`src/rtl/fifo_arb_pkg.sv`:
```
// fifo_arb_pkg
//   Shared definitions for the FIFO write-side arbiter:
//   - default values for the data width, requester count and burst length
//   - the two-state arbiter state type (IDLE / GRANT)
package fifo_arb_pkg;

  localparam int DSIZE_DEFAULT = 8;
  localparam int NREQ_DEFAULT  = 4;
  localparam int BURST_DEFAULT = 4;

  typedef enum logic {
    IDLE  = 1'b0,
    GRANT = 1'b1
  } state_t;

endpackage

```
`src/rtl/fifo_wr_arb_rr_pick.sv`:
```
// rr_pick
//   Combinational round-robin search. Starting at i_start and walking upward
//   with wrap-around, returns the first index whose request bit is set.
// Ports:
//   i_req    [NREQ-1:0]          request vector
//   i_start  [clog2(NREQ)-1:0]   first index to examine (must be < NREQ)
//   o_found                      any request bit set
//   o_idx    [clog2(NREQ)-1:0]   winning index (0 when nothing is found)
module rr_pick #(
  parameter int NREQ = 4
) (
  input  logic [NREQ-1:0]         i_req,
  input  logic [$clog2(NREQ)-1:0] i_start,
  output logic                    o_found,
  output logic [$clog2(NREQ)-1:0] o_idx
);

  localparam int IW = $clog2(NREQ);

  // Walk the offsets from farthest to nearest so that the last hit written
  // is the one closest to i_start, which is the round-robin winner.
  always_comb begin
    int pos;
    pos     = 0;
    o_found = 1'b0;
    o_idx   = '0;
    for (int i = NREQ - 1; i >= 0; i--) begin
      pos = int'(i_start) + i;
      if (pos >= NREQ) begin
        pos = pos - NREQ;
      end
      if (i_req[pos]) begin
        o_found = 1'b1;
        o_idx   = IW'(pos);
      end
    end
  end

endmodule

```
`src/rtl/fifo_wr_arb.sv`:
```
// fifo_wr_arb
//   Round-robin arbiter merging NREQ valid/ready requesters onto a single
//   FIFO write port. A winner owns the port for up to BURST beats, or until
//   it drops its valid, and the next owner is chosen on that same edge.
// Ports:
//   wclk, w_rst                 clock, asynchronous active-high reset
//   req_valid [NREQ]            per-requester beat valid
//   req_data  [NREQ*Dsize]      per-requester data, requester i at [i*Dsize +: Dsize]
//   req_ready [NREQ]            per-requester beat accepted this cycle
//   wfull                       FIFO full, stalls the current owner
//   winc, w_data [Dsize]        FIFO write enable and write data
//   grant_id  [clog2(NREQ)]     current owner, meaningful while busy
//   busy                        an owner holds the port
module fifo_wr_arb
  import fifo_arb_pkg::*;
#(
  parameter int Dsize = DSIZE_DEFAULT,
  parameter int NREQ  = NREQ_DEFAULT,
  parameter int BURST = BURST_DEFAULT
) (
  input  logic                    wclk,
  input  logic                    w_rst,
  input  logic [NREQ-1:0]         req_valid,
  input  logic [NREQ*Dsize-1:0]   req_data,
  output logic [NREQ-1:0]         req_ready,
  input  logic                    wfull,
  output logic                    winc,
  output logic [Dsize-1:0]        w_data,
  output logic [$clog2(NREQ)-1:0] grant_id,
  output logic                    busy
);

  localparam int IW = $clog2(NREQ);
  localparam int CW = $clog2(BURST) + 1;
  // A transfer taken while the count sits here is the final beat of a burst.
  localparam logic [CW-1:0] BURST_LAST = CW'(BURST - 1);

  state_t          r_state;
  logic [IW-1:0]   r_owner;
  logic [IW-1:0]   r_last;
  logic [CW-1:0]   r_count;

  logic [IW-1:0]   w_start;
  logic            w_found;
  logic [IW-1:0]   w_pickIdx;
  logic            w_busy;
  logic            w_ownerValid;
  logic            w_xfer;
  logic            w_release;

  // While granted r_last always equals r_owner, so one search starting after
  // r_last serves both the idle pick and the release re-arbitration. Because
  // the search wraps, an owner that is still valid is only re-picked when
  // nobody else is asking.
  assign w_start      = (r_last == IW'(NREQ - 1)) ? '0 : r_last + 1'b1;
  assign w_busy       = (r_state == GRANT);
  assign w_ownerValid = req_valid[r_owner];
  assign w_xfer       = w_busy & w_ownerValid & ~wfull;
  // Owner dropping valid releases even when the FIFO is full.
  assign w_release    = w_busy & ((w_xfer & (r_count == BURST_LAST)) | ~w_ownerValid);

  rr_pick #(
    .NREQ (NREQ)
  ) u_pick (
    .i_req   (req_valid),
    .i_start (w_start),
    .o_found (w_found),
    .o_idx   (w_pickIdx)
  );

  // Arbiter state: pick an owner from IDLE, count beats while granted, and
  // hand over on release without an idle bubble when anyone is still asking.
  always_ff @(posedge wclk or posedge w_rst) begin
    if (w_rst) begin
      r_state <= IDLE;
      r_owner <= '0;
      r_last  <= IW'(NREQ - 1);
      r_count <= '0;
    end else begin
      case (r_state)
        IDLE: begin
          r_count <= '0;
          if (w_found) begin
            r_state <= GRANT;
            r_owner <= w_pickIdx;
            r_last  <= w_pickIdx;
          end
        end
        GRANT: begin
          if (w_release) begin
            r_count <= '0;
            if (w_found) begin
              r_owner <= w_pickIdx;
              r_last  <= w_pickIdx;
            end else begin
              r_state <= IDLE;
            end
          end else if (w_xfer) begin
            r_count <= r_count + 1'b1;
          end
        end
        default: begin
          r_state <= IDLE;
          r_count <= '0;
        end
      endcase
    end
  end

  // The datapath is a pure mux on the registered owner, so acceptance
  // reacts to valid and wfull within the same cycle.
  always_comb begin
    req_ready = '0;
    winc      = 1'b0;
    w_data    = '0;
    if (w_busy) begin
      req_ready[r_owner] = w_xfer;
      winc               = w_xfer;
      w_data             = req_data[r_owner*Dsize +: Dsize];
    end
  end

  assign busy     = w_busy;
  assign grant_id = r_owner;

endmodule

```
`config.mk`:
```
export PLATFORM = asap7
export DESIGN_NAME = fifo_wr_arb
export DESIGN_NICKNAME = d
export VERILOG_FILES = /design/src/rtl/fifo_arb_pkg.sv /design/src/rtl/fifo_wr_arb_rr_pick.sv /design/src/rtl/fifo_wr_arb.sv
export SDC_FILE = /design/constraint.sdc
export NUM_CORES = 1
export LEC_CHECK = 0
export ABC_AREA = 1
export ABC_CLOCK_PERIOD_IN_PS = 490
export BUFFER_PORTS_ARGS = -buffer_cell BUFx4_ASAP7_75t_R
export CORE_MARGIN = 2
export CORE_UTILIZATION = 54
export CORNER = BC
export CTS_BUF_LIST = BUFx8_ASAP7_75t_R
export DETAILED_ROUTE_END_ITERATION = 16
export PLACE_DENSITY_LB_ADDON = 0.15
export SLEW_MARGIN = 20
export SYNTH_ARGS = -nofsm -noshare
export SYNTH_HDL_FRONTEND = slang
export SYNTH_HIERARCHICAL = 1
export SYNTH_MINIMUM_KEEP_SIZE = 0
export SYNTH_SLANG_ARGS = --single-unit
```
`constraint.sdc`:
```
# times in ps, capacitances in fF
create_clock -name wclk -period 490 [get_ports wclk]
set_input_delay 73.5 -clock wclk [delete_from_list [all_inputs] [get_ports wclk]]
set_output_delay 73.5 -clock wclk [all_outputs]
set_load 3 [all_outputs]
```
### Yosys cells after proc, flatten, opt, wreduce, memory -nomap -nowiden

Index checks and enable logic that the tools add are counted.

* register bits: 8
* latch bits: 0
* RAM bits: 0
* bits in read-only memories: 0
* bits of input ports: 39
* output and inout port bits: 16
* word-level logic and storage cells: 82
* memories: 0

* add/sub/neg operators: 9
* multiply operators: 0
* divide/modulo/power cells: 0
* magnitude comparators: 10
* equality and inequality tests: 4
* shifts and indexed selects: 1
* multiplexer cells: 44
* bitwise logic cells: 9
* reductions and logical operators: 1

Operators by type and width (number)
* $lt A32 B4 Y1 const B: 4
* $mux W32: 4
* $ge A32 B4 Y1 const B: 3
* $sub A32 B4 Y32 const B: 3
* $shiftx A32 B6 Y8: 1
* $mux W2: 9
* $mux W1: 17
* $bmux W1 S2: 5
* $mux W8: 1
* $pmux W2 S2: 2
* $add A2 B2 Y3 const B: 2
* $mux W3: 2
* $pmux W3 S2: 1
* $and A1 B1 Y1: 4
* $and A4 B4 Y4: 1
* $mux W4: 1
* $sub A2 B3 Y4 const B: 1
* $add A2 B1 Y3 const B: 1
* $add A3 B1 Y3 const B: 1
* $eq A3 B2 Y1 const B: 1
* $ge A2 B3 Y1 const B: 1
* $lt A2 B3 Y1 const B: 1
* $ne A3 B1 Y1 const B: 1
* $not A1 Y1: 3
* 8 further kinds: 8

### Longest topological paths before layout

Gate-level depths: netlist (run 1).

* word-level depth: 15
* gate-level depth with buffers: 11
* depth with buffers taken out: 10

### Hierarchy

The synthesis (run 1) kept the hierarchy.

Modules (own cells, without submodules)
* fifo_wr_arb: times used 1, cells an instance 91, area each 11.183 µm²
* rr_pick: times used 1, cells an instance 48, area each 4.564 µm²

### Worst setup path after synthesis (run 1)

OpenSTA, ideal clock, no wires.

* kind: input-to-output
* start point: in req_valid[2]
* end point: out req_ready[0]
* arrival time: 141.7 ps
* data required time: 416.5 ps
* path slack: 274.8 ps
* stages: 4
* path buffers: 0
* cell sequence: AND2x2 OAI21x1 AOI21x1 AND3x1

* cells in the longest elaborated chain, start to end: 6

RTL lines
* from (decl): line fifo_wr_arb.sv:23 `input logic [NREQ-1:0] req_valid,`
* $bmux W1 S2: line fifo_wr_arb.sv:57 `assign w_ownerValid = req_valid[r_owner];`
* $mux W1 (not written as such): line fifo_wr_arb.sv:57
* $and A1 B1 Y1 (2 in a row): line fifo_wr_arb.sv:58 `assign w_xfer = w_busy & w_ownerValid & ~wfull;`
* $and A4 B4 Y4 (no source line)
* $mux W4: line fifo_wr_arb.sv:116 `if (w_busy) begin`
* to (decl): line fifo_wr_arb.sv:25 `output logic [NREQ-1:0] req_ready,`

Every way passes these cells. The select of a mux whose other input is x is not followed.

### Final worst setup path (run 1)

* start point: reg r_owner[0], in the netlist grant_id[0]
* end point: out w_data[0]

* cells in the longest elaborated chain, start to end: 2

RTL lines
* from (decl): line fifo_wr_arb.sv:39 `logic [IW-1:0] r_owner;`
* from (signal assigned): line fifo_wr_arb.sv:85 `r_owner <= w_pickIdx;`
* from (signal assigned): line fifo_wr_arb.sv:93 `r_owner <= w_pickIdx;`
* $shiftx A32 B6 Y8: line fifo_wr_arb.sv:119 `w_data = req_data[r_owner*Dsize +: Dsize];`
* $mux W8: line fifo_wr_arb.sv:116
* to (decl): line fifo_wr_arb.sv:28 `output logic [Dsize-1:0] w_data,`

Every way passes these cells.

==> metrics.cfg, run 1 <==
[sta]
tightest_slew_ps=125
fmax_ghz=3.40
final_max_slew_viol_count=0
rsz0062_at_grt=false
setup_ws_ps=196
finalCritPeriodShare_pct=60.0
clock_skew_ps=0.585
setup_tns_ps=0
finalSetupViolCount=0
hold_viol=0
relSlewSlack_pct=60.9
period_minus_slack_ps=294

[synth]
yosysSeqAreaShare_pct=19.3
ys_types=22
synth_area_sq_um=15.7
syn_inst=139
yosysWarnings=33
avgSynthCellArea_sq_um=0.113
yosys_register_bits=8

[die]
placementRows=19
die_area_sq_um=88.4
ioPinCount=55
die_x_microns=9.40
core_sq_um=27.4
die_height_microns=9.40
initial_core_util_pct=57.4

[worst_setup_path]
timing_worst_setup_path_type=register to output pin
critPathRequiredTime_ps=417
critPathBufInv=1
path_delay_family=flip-flops
slowest_stage=DFFASRHQNx1
r2r-start=r_last[0]
crit_start=grant_id[0]
path_cells=NOR2x1 -> AO22x1 -> OA21x2 -> BUFx4
critical_path.max_fanout=9
cp-start-kind=register
worstSetupEndpointType=output pin
cpPeakStageDelay_ps=80
worstPathArrival_ps=221

[global_routing]
grt_usage_pct=6.13
grt_max_degree=16
grt_pass1_wl_microns=702
grt_overflow=0
grt_pass1_vias=1384

[cts]
postCtsHoldBufs=0
cts_tree=built
cts_resized=0
clkSinkCount=8
htreeDepth=1
clk_pin_slew_ps=8
cts_root_buf=BUFx8
cts_inserted_buffers=3
clk_latency_ps=31
cts_setup_buffers=0
clk_path_buf_depth=2

[job]
max_cap_violations=0

[route]
drc_errors=0
first_iter_violations=7
postRouteAntennaNets=0
drtPass1Iterations=3
via_per_inst=6.11
drt-total-wl_microns=443
post_drt_wl_per_cell_microns=1.87
vias=1447

[layout]
post-route-util_pct=82.2
nets=240
postLayoutCellArea_sq_um=22.6
area_growth_pct=43.2
antenna_cells=0
drive_above_1_share_pct=38.2

[place]
globalplace.congestion=0.521
placed_area_sq_um=22.0
io_buffers=54
dp_worst_setup_slack_ps=224
place_hpwl_microns=391

[hold_path]
min_path_type=register to register
hold_path.startpoint=r_count[2]

[power]
ir_drop_v=0.0105
p_per_area_nw_per_um2=19700
p_leak_uw=0.0126

[run_status]
status=finished clean

==> cell usage in the layout, fill, tap and decap left out, types with 2 or more instances in the layout <==
cell type / synthesis / final
AND3x1: 5 / 5
AOI21x1: 9 / 9
AO21x1: 3 / 3
NAND2x1: 24 / 24
AND2x2: 3 / 3
INVx2: 2 / 2
DFFASRHQNx1: 8 / 8
BUFx4: 0 / 54
TIEHIx1: 1 / 8
NOR2x1: 13 / 13
NAND2x2: 3 / 3
BUFx8: 0 / 3
OAI21x1: 13 / 13
OA21x2: 9 / 9
INVx1: 21 / 21
AO22x1: 16 / 16
==> metrics by stage <==
stage | instances | hold slack [ps] | power, uW
after floorplan | 146 | 38.4 | 347
after global placement | 234 | 39.7 | 403
after detailed placement | 234 | 40.6 | 410
after CTS | 237 | 41.3 | 448
after global routing | 237 | 42.8 | 464
final | 237 | 41.3 | 445
==> worst reg2reg max path, stage delays in order (launching register included) <==
cell	delay, ps
DFFASRHQNx1	92
XOR2x2	54
XNOR2x1	25
NAND2x1	17
NAND2x1	12
OAI21x1	11
NAND2x1	12
NAND2x2	12
NAND2x1	11
NAND2x1	10
==> worst paths after layout <==
path / to / slack [ps] / cells after the start
min in group asynchronous: grant_id[0] / 58 / 2
worst max-delay path: w_data[0] / 196 / 4
worst max register to register: r_last[0] / 221 / 9
max in group asynchronous: r_last[1] / 404 / 2
worst min register to register: r_count[2] / 41 / 1
worst min-delay path: r_count[2] / 41 / 1
==> synth_stat cells <==
master	count	area, sq um
AO22x1	16	2.10
INVx8	1	0.146
XOR2x1	1	0.175
DFFASRHQNx1	8	3.03
AOI21x1	9	1.05
NOR2x1	13	1.14
BUFx3	1	0.0875
AO21x1	3	0.262
XNOR2x1	1	0.175
TIEHIx1	1	0.0437
INVx2	2	0.117
NAND2x1	24	2.10
INVx1	21	0.919
XOR2x2	1	0.160
AND2x2	3	0.262
AND3x1	5	0.437
NAND2x2	3	0.437
OA21x2	9	0.919
BUFx6f	2	0.292
BUFx12f	1	0.262
OR5x1	1	0.117
OAI21x1	13	1.52
==> routing by layer <==
metal,track usage (%),routed length [microns],up-vias
M1,-,-,570
M2,13.1,158,748
M3,11.8,199,107
M4,2.30,56,22
M5,2.60,29,0
M6,0,0,0
M7,0,0,-
==> state kept, by name (all words and copies together) (netlist names) <==
signal,flops
grant_id,2
r_last,2
busy,1
r_count,3
==> where the power goes <==
part	total [uW]	internal (uW)	switching (uW)
clock	36.9	27.6	9.30
sequential	66.1	38.8	27.3
combinational	342	158	184
total	445	225	221
==> cell type report <==
class	count	area [sq um]
Inverter	24	1.18
Fill cell	134	4.87
Multi-Input combinational cell	102	10.8
Clock buffer	3	0.525
Timing Repair Buffer	54	5.51
Sequential cell	8	3.03
Tap cell	38	1.11
Tie cell	8	0.350
==> cell families after synthesis <==
| kind of cell | synth area share [%] |
|---|---|
| buffers and inverters | 11.6 |
| AOI/OAI and AO/OA | 37.1 |
| and+or+nand+nor | 28.5 |
| DFF | 19.3 |
| xor gates and xnor gates | 3.24 |
| other | 0.278 |
Note: power is estimated with default switching activity, not from simulation.
==> run 2, diff against run 1 <==
--- a/config.mk
+++ b/config.mk
@@ -6,10 +6,10 @@
 export NUM_CORES = 1
 export LEC_CHECK = 0
 export ABC_AREA = 1
-export ABC_CLOCK_PERIOD_IN_PS = 490
+export ABC_CLOCK_PERIOD_IN_PS = 270
 export BUFFER_PORTS_ARGS = -buffer_cell BUFx4_ASAP7_75t_R
 export CORE_MARGIN = 2
-export CORE_UTILIZATION = 54
+export CORE_UTILIZATION = 45
 export CORNER = BC
 export CTS_BUF_LIST = BUFx8_ASAP7_75t_R
 export DETAILED_ROUTE_END_ITERATION = 16
==> constraint.sdc (replaced) <==
# times in ps, capacitances in fF
create_clock -name wclk -period 270 [get_ports wclk]
set_input_delay 40.5 -clock wclk [delete_from_list [all_inputs] [get_ports wclk]]
set_output_delay 40.5 -clock wclk [all_outputs]
set_load 3 [all_outputs]
==> metrics.cfg, run 2 (synthesis results as in run 1) <==
[layout]
postLayoutCellArea_sq_um=22.8
top_register=r_count
nets=241
ff_latch_area_sq_um=3.03
largest_register_ffs=3
area_growth_pct=44.5
layout_commonest_cell=BUFx4
antenna_cells=0
drive_above_1_share_pct=38.5
layout_common_cells=54 x BUFx4, 24 x NAND2x1, 21 x INVx1, 16 x AO22x1
multi_input_area_sq_um=10.8
fill_cells=207

[global_routing]
grt_max_degree=13
grt_pass1_wl_microns=676
grt_pass1_vias=1374
grt_usage_pct=5.28
grt_overflow=0

[cts]
cts_inserted_buffers=3
cts_resized=0
cts_setup_buffers=0
postCtsHoldBufs=0
clk_path_buf_depth=2
htreeDepth=1
cts_root_buf=BUFx8
clk_pin_slew_ps=7
clk_latency_ps=31
clkSinkCount=8
cts_tree=built

[sta]
tightest_slew_ps=95.2
setup_tns_ps=0
relSlewSlack_pct=70.2
hold_viol=0
fmax_ghz=3.87
rsz0062_at_grt=false
finalSetupViolCount=0
period_minus_slack_ps=259
clock_skew_ps=0.554
finalCritPeriodShare_pct=95.8
final_max_slew_viol_count=0

[place]
io_buffers=54
place_hpwl_microns=376
globalplace.congestion=0.492
placed_area_sq_um=22.2

[power]
p_per_area_nw_per_um2=35400
ir_drop_v=0.0177
p_leak_uw=0.0127

[die]
core_sq_um=33.1
initial_core_util_pct=47.6
ioPinCount=55
die_x_microns=9.92
die_area_sq_um=98.3
placementRows=21
die_height_microns=9.92

[route]
postRouteAntennaNets=0
drt-total-wl_microns=424
first_iter_violations=34
vias=1426
post_drt_wl_per_cell_microns=1.75
drtPass1Iterations=4
drc_errors=0
via_per_inst=5.89

[run_status]
status=finished clean

[worst_setup_path]
critPathRequiredTime_ps=230
r2r_cells=10
r2r-start=r_last[0]
timing_worst_setup_path_type=register to output pin
worstSetupEndpointType=output pin
critical_path.endpoint=w_data[7]
r2r_slack_ps=46
cp-start-kind=register
critical_path.max_fanout=9
crit_start=grant_id[0]
r2r_end=grant_id[0]
worstPathArrival_ps=218

[hold_path]
min_path_type=input port to async pin

[job]
max_cap_violations=0

## run 2: how the worst min path moves through the flow
stage                from    endpoint  slack [ps]  cells past startpoint
2_1_floorplan       w_rst        busy          38                      1
3_3_place_gp   r_count[2]  r_count[2]          40                      1
3_5_place_dp   r_count[2]  r_count[2]          40                      1
4_1_cts             w_rst  r_count[1]          25                      2
5_1_grt             w_rst  r_count[1]          25                      2
6_report            w_rst  r_count[1]          24                      2
## run 2: metrics by stage
step | setup slack (ps) | cells | util [%] | total power [uW] | hold slack (ps)
after CTS | 11.4 | 242 | 68.8 | 811 | 24.6
after global placement | 47.6 | 239 | 67.2 | 733 | 39.6
after floorplan | 55.9 | 146 | - | 630 | 37.7
after detailed placement | 44.9 | 239 | 67.2 | 744 | 39.9
final | 11.4 | 242 | 68.8 | 805 | 24.4
after global routing | 5.47 | 242 | 68.8 | 839 | 25.4
## run 2: area by class of cell
class,instances,share of cell area (%)
sequential,8,13.3
inverter,24,5.19
clock buffer,3,2.31
timing repair buffer,55,24.6
multi-input combinational,102,47.7
tap,42,5.38
tie,8,1.54
## run 2: critical path, cell delays in order (launching register included)
cell         delay (ps)
DFFASRHQNx1          80
NOR2x1               39
AO22x1               30
OA21x2               17
BUFx4                20
## run 2: routing by layer
metal / global-route usage (%) / wire length (microns) / vias up
M7: 0 / 0 / -
M6: 0 / 0 / 0
M5: 1.96 / 25 / 0
M4: 2.09 / 51 / 24
M3: 10.7 / 190 / 98
M2: 10.9 / 157 / 732
M1: - / - / 572
## run 2: power by group
group	leakage, uW	total, uW	switching [uW]	internal, uW
Sequential	0.000904	104	33.5	70.4
Clock	0.000457	65.7	15.6	50.0
Combinational	0.0113	635	348	287
